File: config.mk
export PLATFORM = ihp-sg13g2
export DESIGN_NAME = keypad_event_queue
export DESIGN_NICKNAME = d
export VERILOG_FILES = /design/src/rtl/keypad_pkg.sv /design/src/rtl/kp_sync_fifo.sv /design/src/rtl/keypad_event_queue.sv
export SDC_FILE = /design/constraint.sdc
export NUM_CORES = 1
export LEC_CHECK = 0
export ABC_AREA = 1
export ABC_CLOCK_PERIOD_IN_PS = 2000
export BUFFER_PORTS_ARGS = -buffer_cell sg13g2_buf_2
export CAP_MARGIN = 20
export CORE_ASPECT_RATIO = 0.5
export CORE_UTILIZATION = 55
export CTS_BUF_LIST = sg13g2_buf_8
export DETAILED_ROUTE_END_ITERATION = 12
export GPL_ROUTABILITY_DRIVEN = 0
export PLACE_DENSITY = 0.73
export SLEW_MARGIN = 20
export SYNTH_ARGS = -nofsm -noshare
export SYNTH_HDL_FRONTEND = slang
export SYNTH_SLANG_ARGS = --single-unit
File: constraint.sdc
create_clock -name clk -period 2 [get_ports clk]
set_input_delay 0.1 -clock clk [delete_from_list [all_inputs] [get_ports clk]]
set_output_delay 0.1 -clock clk [all_outputs]
set_load 0.02 [all_outputs]
File: src/rtl/keypad_pkg.sv
// Shared types and helpers for the keypad event path.
package keypad_pkg;

  localparam int KEY_CODE_W = 4;

  // One queued key event; is_release=0 for a press.
  typedef struct packed {
    logic                  is_release;
    logic [KEY_CODE_W-1:0] code;
  } key_evt_t;

  // Index of the lowest set bit (0 when no bit is set).
  function automatic logic [KEY_CODE_W-1:0] lowest_set(input logic [15:0] v);
    lowest_set = '0;
    for (int i = 15; i >= 0; i--) begin
      if (v[i]) lowest_set = KEY_CODE_W'(i);
    end
  endfunction

endpackage

File: src/rtl/kp_sync_fifo.sv
// First-word-fall-through FIFO of key events.
// The head entry is visible on dout_o whenever valid_o is high; dout_o is
// forced to zero while empty so stale storage never leaks out.
module kp_sync_fifo
  import keypad_pkg::*;
#(
  parameter int DEPTH = 8,
  parameter int AW    = $clog2(DEPTH)
) (
  input  logic          clk,
  input  logic          rst,
  input  logic          push_i,
  input  key_evt_t      din_i,
  input  logic          pop_i,
  output logic          valid_o,
  output key_evt_t      dout_o,
  output logic [AW:0]   count_o
);

  key_evt_t        mem_q [DEPTH];
  logic [AW-1:0]   wr_ptr_q, wr_ptr_d;
  logic [AW-1:0]   rd_ptr_q, rd_ptr_d;
  logic [AW:0]     count_q, count_d;

  assign valid_o = (count_q != '0);
  assign dout_o  = valid_o ? mem_q[rd_ptr_q] : '0;
  assign count_o = count_q;

  // Next-state for pointers and occupancy; DEPTH is a power of two so
  // pointer increments wrap on their own.
  always_comb begin
    wr_ptr_d = wr_ptr_q;
    rd_ptr_d = rd_ptr_q;
    count_d  = count_q;
    if (push_i) wr_ptr_d = wr_ptr_q + 1'b1;
    if (pop_i)  rd_ptr_d = rd_ptr_q + 1'b1;
    if (push_i && !pop_i)      count_d = count_q + 1'b1;
    else if (!push_i && pop_i) count_d = count_q - 1'b1;
  end

  // Pointer/count state with synchronous reset.
  always_ff @(posedge clk) begin
    if (rst) begin
      wr_ptr_q <= '0;
      rd_ptr_q <= '0;
      count_q  <= '0;
    end else begin
      wr_ptr_q <= wr_ptr_d;
      rd_ptr_q <= rd_ptr_d;
      count_q  <= count_d;
    end
  end

  // Storage; a push into a full FIFO with a pop lands in the slot being read
  // out this same cycle, which is safe because the read is combinational.
  always_ff @(posedge clk) begin
    if (push_i) mem_q[wr_ptr_q] <= din_i;
  end

endmodule

File: src/rtl/keypad_event_queue.sv
// Keypad event queue: resynchronises debounced key levels, detects press
// edges, holds them in per-key pending bits and feeds one event per cycle
// into an FWFT FIFO. Define KEYPAD_RELEASE_EVT_EN to also queue release
// events; otherwise evt_release stays 0.
module keypad_event_queue
  import keypad_pkg::*;
#(
  parameter int N_KEYS      = 16,
  parameter int FIFO_DEPTH  = 8,
  parameter int SYNC_STAGES = 2
) (
  input  logic                          clk,
  input  logic                          rst,
  input  logic [N_KEYS-1:0]             btn_in,
  output logic                          evt_valid,
  output logic [3:0]                    evt_code,
  output logic                          evt_release,
  input  logic                          evt_ready,
  output logic [$clog2(FIFO_DEPTH):0]   evt_count,
  output logic                          overflow,
  input  logic                          clr_overflow
);

  localparam int AW = $clog2(FIFO_DEPTH);

  logic [SYNC_STAGES-1:0][N_KEYS-1:0] sync_q;
  logic [N_KEYS-1:0] btn_s, btn_q;
  logic [N_KEYS-1:0] press_edge, pend_press_q, pend_press_d;
  logic [N_KEYS-1:0] sel_mask, press_clr;
  logic [15:0]       scan_vec;
  logic [3:0]        sel_idx;
  logic              sel_rel, any_pend, full, pop, push, loss;
  logic              overflow_q, overflow_d;
  key_evt_t          push_evt, head_evt;

`ifdef KEYPAD_RELEASE_EVT_EN
  logic [N_KEYS-1:0] release_edge, pend_rel_q, pend_rel_d, rel_clr;
`endif

  assign btn_s      = sync_q[SYNC_STAGES-1];
  assign press_edge = btn_s & ~btn_q;

  // Resync chain and one-cycle delayed copy for edge detection.
  always_ff @(posedge clk) begin
    if (rst) begin
      sync_q <= '0;
      btn_q  <= '0;
    end else begin
      sync_q[0] <= btn_in;
      for (int i = 1; i < SYNC_STAGES; i++) sync_q[i] <= sync_q[i-1];
      btn_q <= btn_s;
    end
  end

  // Count MSB is only set at exactly FIFO_DEPTH entries.
  assign full = evt_count[AW];
  assign pop  = evt_valid & evt_ready;

  // Pick the lowest pending key; on a key with both kinds pending the press
  // goes first.
  always_comb begin
`ifdef KEYPAD_RELEASE_EVT_EN
    scan_vec = 16'(pend_press_q | pend_rel_q);
`else
    scan_vec = 16'(pend_press_q);
`endif
    any_pend = |scan_vec;
    sel_idx  = lowest_set(scan_vec);
`ifdef KEYPAD_RELEASE_EVT_EN
    sel_rel  = ~pend_press_q[sel_idx];
`else
    sel_rel  = 1'b0;
`endif
    push     = any_pend & (~full | pop);
    sel_mask = {{(N_KEYS-1){1'b0}}, 1'b1} << sel_idx;
    push_evt.is_release = sel_rel;
    push_evt.code       = sel_idx;
  end

  // Pending update and loss detection: an edge on a key still pending (and
  // not leaving this cycle) is merged and flagged.
  always_comb begin
    press_clr    = (push && !sel_rel) ? sel_mask : '0;
    pend_press_d = (pend_press_q & ~press_clr) | press_edge;
    loss         = |(press_edge & pend_press_q & ~press_clr);
`ifdef KEYPAD_RELEASE_EVT_EN
    release_edge = ~btn_s & btn_q;
    rel_clr      = (push && sel_rel) ? sel_mask : '0;
    pend_rel_d   = (pend_rel_q & ~rel_clr) | release_edge;
    loss         = loss | (|(release_edge & pend_rel_q & ~rel_clr));
`endif
    overflow_d = overflow_q;
    if (loss)              overflow_d = 1'b1;
    else if (clr_overflow) overflow_d = 1'b0;
  end

  // Pending bits and sticky overflow.
  always_ff @(posedge clk) begin
    if (rst) begin
      pend_press_q <= '0;
      overflow_q   <= 1'b0;
    end else begin
      pend_press_q <= pend_press_d;
      overflow_q   <= overflow_d;
    end
  end

`ifdef KEYPAD_RELEASE_EVT_EN
  // Pending release bits.
  always_ff @(posedge clk) begin
    if (rst) pend_rel_q <= '0;
    else     pend_rel_q <= pend_rel_d;
  end
`endif

  kp_sync_fifo #(.DEPTH(FIFO_DEPTH)) u_fifo (
    .clk     (clk),
    .rst     (rst),
    .push_i  (push),
    .din_i   (push_evt),
    .pop_i   (pop),
    .valid_o (evt_valid),
    .dout_o  (head_evt),
    .count_o (evt_count)
  );

  assign evt_code    = head_evt.code;
  assign evt_release = head_evt.is_release;
  assign overflow    = overflow_q;

endmodule

After elaboration in Yosys (flattened, before gate mapping) --
Memories as Yosys holds them, arrays and structs flattened. A register that Yosys moved wholly into a read port is not among the register bits. Index checks and enable logic that the tools add are counted.
Word-level totals: bits in registers 75, memories kept 1, word-level logic and storage cells 60, output and inout bits 11, bits of input ports 20, bits in writable memories 32
Operators by class: add/subtract/negate cells 4, shift-type cells 1, reductions and logical operators 9, multiplexer cells 26, bitwise gates (word level) 11
Memory list:
- u_fifo.mem_q | words 8, bits a word 4, read ports 1, clocked after memory_dff 1, write ports 1, line kp_sync_fifo.sv:20 | key_evt_t mem_q [DEPTH];
Operator list (number):
- two-way mux 4 bit | 18
- AND 16 bit | 4
- inverter 16 bit | 2
- OR reduction 16 bit | 2
- two-way mux 16 bit | 1
- OR 16 bit | 1
- left shift 1 x 4 -> 16 bit (first input constant) | 1
- adder 3 x 1 -> 3 bit (second input constant) | 2
- two-way mux 3 bit | 2
- two-way mux 5 bit | 1
- adder 4 x 1 -> 4 bit (second input constant) | 1
- two-way mux 1 bit | 4
- nonzero test 2 bit | 2
- nonzero test 4 bit | 1
- subtractor 4 x 1 -> 4 bit (second input constant) | 1
- AND 1 bit | 2
- logical AND 1 bit | 2
- zero test 1 bit | 2
- inverter 1 bit | 1
- OR 1 bit | 1

Depth between registers and ports, before layout --
Gate-level depths: netlist of the first run.
depth after elaboration 22, depth in mapped cells 24, depth with buffers taken out 24

Cells and area by module --
From an unflattened synthesis of the first run, not the netlist that was laid out.
Unflattened totals: cells, all modules 583, area, all modules 9714.3 um^2
By module, submodules not included:
- keypad_event_queue | cells an instance 303, times used 1, area an instance 5162.0 um^2, seq. area each 3184.3 um^2
- kp_sync_fifo | cells an instance 280, times used 1, area an instance 4552.3 um^2, seq. area each 2596.4 um^2

Worst setup path after synthesis of the first run --
No wires, ideal clock.
kind flip-flop to flip-flop, start reg pend_press_q[5], end reg overflow_q, in the netlist overflow, path slack 0.529 ns, buffers on the path 1, required time 1.882 ns, period minus slack after synthesis 1.471 ns, stages on the path, launching flop included 15, data arrival time 1.353 ns, cells stage by stage dfrbpq_1 -> nor4_2 -> nor2b_2 -> nor2b_2 -> buf_8 -> nand2_2 -> inv_4 -> nand4_1 -> nand3_1 -> nand2_1 -> nor2b_1 -> nand2_2 -> nor2_2 -> nor2b_2 -> nor2b_1
On the way: word-level cells in the longest chain between the ends 12
RTL lines:
- start, declared | line keypad_event_queue.sv:28 | logic [N_KEYS-1:0] press_edge, pend_press_q, pend_press_d;
- start signal, assigned | line keypad_event_queue.sv:103 | pend_press_q <= pend_press_d;
- two-way mux 4 bit (6 in a row) | line keypad_pkg.sv:16 | if (v[i]) lowest_set = KEY_CODE_W'(i);
- left shift 1 x 4 -> 16 bit | line keypad_event_queue.sv:75 | sel_mask = {{(N_KEYS-1){1'b0}}, 1'b1} << sel_idx;
- two-way mux 16 bit | line keypad_event_queue.sv:83 | press_clr = (push && !sel_rel) ? sel_mask : '0;
- inverter 16 bit | line keypad_event_queue.sv:85 | loss = |(press_edge & pend_press_q & ~press_clr);
- AND 16 bit * | line keypad_event_queue.sv:85
- OR reduction 16 bit * | line keypad_event_queue.sv:85
- two-way mux 1 bit / nonzero test 2 bit (equally long branches)
- end signal, assigned | line keypad_event_queue.sv:104 | overflow_q <= overflow_d;
- end, declared | line keypad_event_queue.sv:33 | logic overflow_q, overflow_d;
Every way passes the cells marked *; elsewhere a longest branch is shown, timed or not. A chain may end at the register's enable or synchronous reset.

Final worst setup path of the first run --
start reg pend_press_q[15], end reg overflow_q, in the netlist overflow
On the way: word-level cells in the longest chain between the ends 22
RTL lines (line):
- two-way mux 4 bit (16 in a row) | keypad_pkg.sv:16
- left shift 1 x 4 -> 16 bit | keypad_event_queue.sv:75
- two-way mux 16 bit | keypad_event_queue.sv:83
- inverter 16 bit | keypad_event_queue.sv:85
- AND 16 bit * | keypad_event_queue.sv:85
- OR reduction 16 bit * | keypad_event_queue.sv:85
- two-way mux 1 bit / nonzero test 2 bit (equally long branches)
Marks and branches as above.

==> results.py, run 1 <==
metrics = {
    "run_status": {
        "status": "complete, but fails checks",
        "failed_checks": "fanout limit",
    },
    "place": {
        "dpl_cell_area_mm2": 0.0102,
        "dp.cells": 690,
        "place_hpwl_um": 10200,
        "place_ws_ns": 0.292,
        "port_buffers": 29,
    },
    "global_route": {
        "grt_pass1_wl_um": 22400,
        "gr-usage-all-layers_pct": 7.02,
        "antenna_found_initial": 0,
        "grt_max_degree": 17,
        "grt-ovfl-total": 0,
        "grt_pass1_vias": 3832,
    },
    "clock_network": {
        "cts_tree": "done",
        "clockBufferDepth": 2,
        "cts.sinks": 110,
        "postCtsSetupRepairBufs": 0,
        "insertion_delay_ns": 0.24,
        "cts_buffers": 17,
        "cts_hold_buf": 16,
        "post_cts_resized": 0,
        "path_clk_slew_ns": 0.04,
        "root_buffer": "buf_8",
        "htreeDepth": 4,
    },
    "layout": {
        "finalInstanceArea_mm2": 0.0109,
        "drive_gt1_share_pct": 13.5,
        "fillers": 770,
        "final_cells": 725,
        "diodes": 0,
        "area_delta_synth_final_pct": 19.0,
        "seqCellArea_mm2": 0.00539,
        "multiInputGateArea_mm2": 0.00314,
        "final_core_util_pct": 68.7,
        "nNetsFinal": 745,
    },
    "floorplan": {
        "start_util_pct": 57.7,
        "pin_count": 31,
        "die_y_um": 126,
        "die_area_mm2": 0.0274,
        "fp.dieW_um": 217,
        "n_tap_cell": 0,
        "rows": 23,
        "fp.coreArea_mm2": 0.0158,
    },
    "critical_path": {
        "critPathArrivalTime_ns": 1.85,
        "startpoint": "pend_press_q[15]",
        "worstSetupPathType": "reg2reg",
        "r2r-end": "overflow",
        "critPathLaunchType": "register",
        "cp.required_ns": 2.13,
        "reg2reg_depth": 15,
        "r2r-start": "pend_press_q[15]",
        "cp_max_fo": 8,
        "worstSetupEndpointType": "register",
        "r2r_slack_ns": 0.27,
    },
    "worst_hold_path": {
        "min_path_type": "in2reg",
        "min-delay-start": "rst",
        "worstHoldEndpoint": "btn_q[3]",
        "whs_path_depth": 2,
    },
    "routing": {
        "drt-initial-drc-count": 177,
        "dr.pass1.iters": 4,
        "wire_per_inst_um": 18.5,
        "wl_metal2_um": 7210,
        "drcViolationCount": 0,
        "routed-wl-metal4_um": 258,
        "drt-total-wl_um": 13400,
        "routed-via-count": 3756,
        "vias_per_cell": 5.18,
        "dr_wl_metal3_um": 5920,
        "ant_nets": 0,
    },
    "logic_synthesis": {
        "yosysSeqAreaShare_pct": 59.0,
        "ys_ff_latch": 110,
        "synthCells": 547,
        "avgSynthCellArea_um2": 16.7,
        "synth_ff_type": "dfrbpq_1",
        "synth.cell_area_mm2": 0.00913,
        "yosys_warnings": 1,
        "synth_cell_types": 28,
    },
    "timing": {
        "hold_viol": 0,
        "finalSetupViolCount": 0,
        "fin_skew_ns": 0.00752,
        "worst_pin_slew_ns": 0.354,
        "fmax_mhz": 579,
        "holdWs_ns": 0.0283,
        "maxSlewHeadroom_pct": 85.9,
        "period_needed_ns": 1.73,
        "drv_fanout": 1,
        "finalCritPeriodShare_pct": 86.4,
        "rsz0062_at_grt": "no",
        "fin_tns_setup_ns": 0,
        "finalMaxSlewViolations": 0,
        "fin_ws_ns": 0.272,
    },
    "power": {
        "p_leak_nw": 362,
        "powerDensity_mw_per_mm2": 528,
        "power_mw": 5.74,
        "ir_drop_uv": 7990,
    },
    "flow_run": {
        "maxCapViolations": 0,
    },
}
-- worst max-delay path, cell delays in order (launching register included) --
cell	delay, ns
dfrbpq_1	0.22
nor2_2	0.09
o21ai_1	0.07
nand3_1	0.04
nand3_1	0.07
nand3_1	0.06
a21oi_2	0.12
inv_4	0.04
buf_1	0.15
buf_1	0.19
nand4_1	0.21
nand3_1	0.09
nor2b_1	0.11
nand2_1	0.07
nor2b_2	0.05
nor2b_1	0.03
-- Yosys cell counts (all sizes together) (2+ instances only) --
library cell,count,area (um2)
a22oi,4,43.4
a221oi,2,29.0
xnor2,2,29.0
o21ai,34,308
mux2,2,36.3
inv,71,415
a21oi,59,557
nor2b,41,383
nand3,22,200
nor4,2,43.5
nand4,12,131
nor2,90,686
nor3,14,171
buf,19,171
dfrbpq,110,5390
nand2b,6,54.4
nand2,54,464
-- per-layer routing --
metal	part of all wire, %	GRT usage, %	vias up
Metal4	1.9	0	0
Metal5	0	0	-
Metal3	44	11.5	55
Metal1	-	-	2084
Metal2	54	17.3	1617
-- cells by family after synthesis --
group	Yosys count	share of synthesized area, %
simple gates	242	23.4
flops	110	59.0
compound gates	99	10.3
buf+inv	90	6.42
xor+xnor	2	0.318
mux	2	0.397
other cells	2	0.159
-- final cells by class --
| type | count | share of cell area (%) |
|---|---|---|
| flip-flops and latches | 110 | 49.6 |
| multi-input cells | 345 | 28.9 |
| tie cells | 111 | 7.41 |
| repair buffers | 69 | 6.43 |
| inverters | 71 | 3.82 |
| clock buffers | 17 | 3.69 |
| clock inverters | 2 | 0.100 |
-- cells in the final DEF (no fill, tap or decap), types with 17 or more instances in the layout --
cell / count
nor2b_1: 38
nand2_1: 34
dfrbpq_1: 110
buf_8: 17
nand2_2: 20
nor2_1: 81
nand3_1: 22
inv_1: 65
a21oi_1: 55
o21ai_1: 34
tiehi: 110
buf_1: 24
buf_2: 29
-- worst max-delay path by stage --
stage | endpoint | slack, ns | cells past startpoint
after floorplan | overflow | 0.53 | 14
final | overflow | 0.27 | 15
after CTS | overflow | 0.28 | 16
after detailed placement | overflow | 0.29 | 16
after global routing | overflow | 0.08 | 16
after global placement | overflow | 0.27 | 15
-- power breakdown --
| group | internal (mW) | total (mW) | switching [mW] |
|---|---|---|---|
| Sequential | 3.49 | 3.62 | 0.131 |
| Combinational | 0.381 | 1.00 | 0.620 |
| Clock | 0.622 | 1.12 | 0.498 |
| Total | 4.49 | 5.74 | 1.25 |
-- registers in the layout (all words and copies together), names as in the netlist, named ones only --
register	count
u_fifo.mem_q	32
u_fifo.count_o	4
u_fifo.wr_ptr_q	3
sync_q	16
overflow	1
btn_q	16
btn_s	16
pend_press_q	16
u_fifo.rd_ptr_q	3
No activity file was read; power rests on OpenSTA's default activity.
==> inputs of run 2 (changes only) <==
--- a/config.mk
+++ b/config.mk
@@ -15,6 +15,7 @@
 export DETAILED_ROUTE_END_ITERATION = 12
 export GPL_ROUTABILITY_DRIVEN = 0
 export PLACE_DENSITY = 0.73
+export SETUP_SLACK_MARGIN = 0.4
 export SLEW_MARGIN = 20
 export SYNTH_ARGS = -nofsm -noshare
 export SYNTH_HDL_FRONTEND = slang
==> run 2 against run 1 <==
  * Via count up 2.0%
  * Final cell count rose by 2.2%
  * First-iteration DRC count increased by 11%
  * Setup slack improved by 0.10 ns
  * The run still ends with fanout limit unresolved
  * Clock skew barely moved
  * Fmax increased by 6.3%
  * Largest power group unchanged
==> results.py, run 2 (same netlist as run 1, synthesis figures left out) <==
metrics = {
    "run_status": {
        "status": "complete, but fails checks",
        "failed_checks": "fanout limit",
    },
    "critical_path": {
        "critPathLaunchType": "register",
        "cp.required_ns": 2.13,
        "cp_slowest_cell": "dfrbpq_2",
        "startpoint": "pend_press_q[14]",
        "cp_common_cell": "nand2_2",
        "cp_top_family": "simple AND/OR/NAND/NOR gates",
        "r2r_slack_ns": 0.37,
        "r2r-start": "pend_press_q[14]",
        "crit_buf_inv": 2,
        "critPathCapture": "overflow",
        "reg2reg_depth": 24,
        "cp_max_fo": 5,
        "r2r-end": "overflow",
        "worstSetupPathType": "reg2reg",
        "worstPathCellList": "inv_2 -> nand2_2 -> nand2_2 -> nand2_2 -> nand2_2 -> nand2_2 -> nand2_2 -> nand2_2 -> nand2_1 -> nand2_2 -> nand2_2 -> nand2_2 -> nand2_2 -> nand2_2 -> nor2_2 -> buf_2 -> nand3_1 -> nand3_1 -> nand2_1 -> nor2_2 -> nand2_2 -> nor2_2 -> nor2b_2 -> nor2b_1",
        "worstSetupEndpointType": "register",
        "cpPeakStageDelay_ns": 0.20,
        "critPathArrivalTime_ns": 1.75,
        "path_depth": 24,
    },
    "clock_network": {
        "path_clk_slew_ns": 0.04,
        "clockBufferDepth": 2,
        "insertion_delay_ns": 0.24,
        "cts_buffers": 17,
        "root_buffer": "buf_8",
        "htreeDepth": 4,
        "cts.sinks": 110,
        "cts_tree": "done",
    },
    "floorplan": {
        "start_util_pct": 57.7,
        "fp.coreArea_mm2": 0.0158,
        "rows": 23,
        "die_area_mm2": 0.0274,
        "fp.dieW_um": 217,
        "pin_count": 31,
        "die_y_um": 126,
        "n_tap_cell": 0,
    },
    "timing": {
        "finalSetupViolCount": 0,
        "rsz0062_at_grt": "yes",
        "hold_viol": 0,
        "worst_pin_slew_ns": 0.350,
        "fmax_mhz": 615,
        "fin_ws_ns": 0.374,
        "maxSlewHeadroom_pct": 86.0,
        "fin_tns_setup_ns": 0,
        "finalCritPeriodShare_pct": 81.3,
        "period_needed_ns": 1.63,
        "fin_skew_ns": 0.00779,
        "drv_fanout": 1,
        "finalMaxSlewViolations": 0,
    },
    "power": {
        "power.internal_mw": 4.52,
        "swShare_pct": 21.9,
        "pwr-share-seq_pct": 62.5,
        "switchingPower_mw": 1.27,
        "comb_power_share_pct": 18.1,
        "p_leak_nw": 355,
        "p_clk_share_pct": 19.4,
        "ir_drop_uv": 12900,
        "powerDensity_mw_per_mm2": 525,
    },
    "layout": {
        "diodes": 0,
        "drive_gt1_share_pct": 16.1,
        "mostFrequentLayoutCell": "tiehi",
        "final_core_util_pct": 69.7,
        "final_cells": 741,
        "top_register": "u_fifo.mem_q",
        "layout_common_cells": "110 x tiehi, 101 x dfrbpq_1, 77 x nor2_1",
        "nNetsFinal": 761,
        "largest_reg_flops": 32,
        "area_delta_synth_final_pct": 20.8,
        "finalInstanceArea_mm2": 0.0110,
    },
    "global_route": {
        "grt_pass1_vias": 3848,
        "antenna_found_initial": 0,
        "grt-ovfl-total": 0,
        "grt_max_degree": 17,
        "grt_pass1_wl_um": 22600,
        "gr-usage-all-layers_pct": 7.07,
    },
    "place": {
        "place_ws_ns": 0.292,
        "place_hpwl_um": 10200,
        "dpl_cell_area_mm2": 0.0102,
        "dp.cells": 690,
        "port_buffers": 29,
    },
    "routing": {
        "wire_per_inst_um": 18.4,
        "drt-initial-drc-count": 196,
        "drcViolationCount": 0,
        "vias_per_cell": 5.17,
        "dr.pass1.iters": 4,
        "ant_nets": 0,
        "drt-total-wl_um": 13600,
        "routed-via-count": 3831,
    },
    "worst_hold_path": {
        "min_path_type": "in2reg",
        "whs_path_depth": 2,
    },
    "flow_run": {
        "maxCapViolations": 0,
    },
}
run 2: worst min-delay path by stage:
stage,start,endpoint,slack [ns]
6_report,rst,btn_q[3],0.03
5_1_grt,rst,btn_q[14],0.009
4_1_cts,rst,btn_q[3],0.009
3_5_place_dp,sync_q[5],btn_s[5],0.25
3_3_place_gp,sync_q[2],btn_s[2],0.25
2_1_floorplan,btn_in[0],sync_q[0],0.19
run 2: power by group through the flow:
stage          Combinational [mW]  Clock (mW)  Sequential, mW
2_1_floorplan               0.729           0            3.62
3_3_place_gp                0.961           0            3.64
3_5_place_dp                0.980           0            3.65
4_1_cts                      1.01        1.16            3.62
5_1_grt                      1.19        1.24            3.65
6_report                     1.05        1.12            3.62
run 2: area by class of cell:
cell class                 instances  area (um2)
sequential                       110        5410
fill                             759        4790
multi-input combinational        345        3170
timing repair buffer              85         824
tie                              111         806
inverter                          71         417
clock buffer                      17         401
clock inverter                     2        10.9
run 2: metal layers:
layer   vias up  wire length, um  track usage, %
Metal2     1640             7290            17.5
Metal1     2118                -               -
Metal5        -                0               0
Metal4        0              400          0.0666
Metal3       73             5960            11.5
run 2: per-stage QoR:
step	hold WS (ns)	power (mW)
2_1_floorplan	0.190	4.35
3_3_place_gp	0.247	4.60
3_5_place_dp	0.248	4.63
4_1_cts	0.00935	5.79
5_1_grt	0.00891	6.07
6_report	0.0281	5.80
run 2: worst register-to-register path, stage by stage (launching register included):
cell and delay (ns):
dfrbpq_2 0.20, inv_2 0.03, nand2_2 0.04, nand2_2 0.03, nand2_2 0.05, nand2_2 0.03, nand2_2 0.04, nand2_2 0.03
nand2_2 0.04, nand2_1 0.04, nand2_2 0.05, nand2_2 0.04, nand2_2 0.05, nand2_2 0.03, nand2_2 0.08, nor2_2 0.11
buf_2 0.11, nand3_1 0.09, nand3_1 0.06, nand2_1 0.06, nor2_2 0.07, nand2_2 0.06, nor2_2 0.05, nor2b_2 0.10
nor2b_1 0.03
run 2: repair_timing:
| item | CTS | global route |
|---|---|---|
| setup endpoints to repair | 2 | 10 |
| setup buffers | 6 | 10 |
| resized for setup | 4 | 17 |
| pin swaps | 4 | 10 |
| endpoints found under the hold margin | 16 | 0 |
| hold buffers | 16 | 0 |
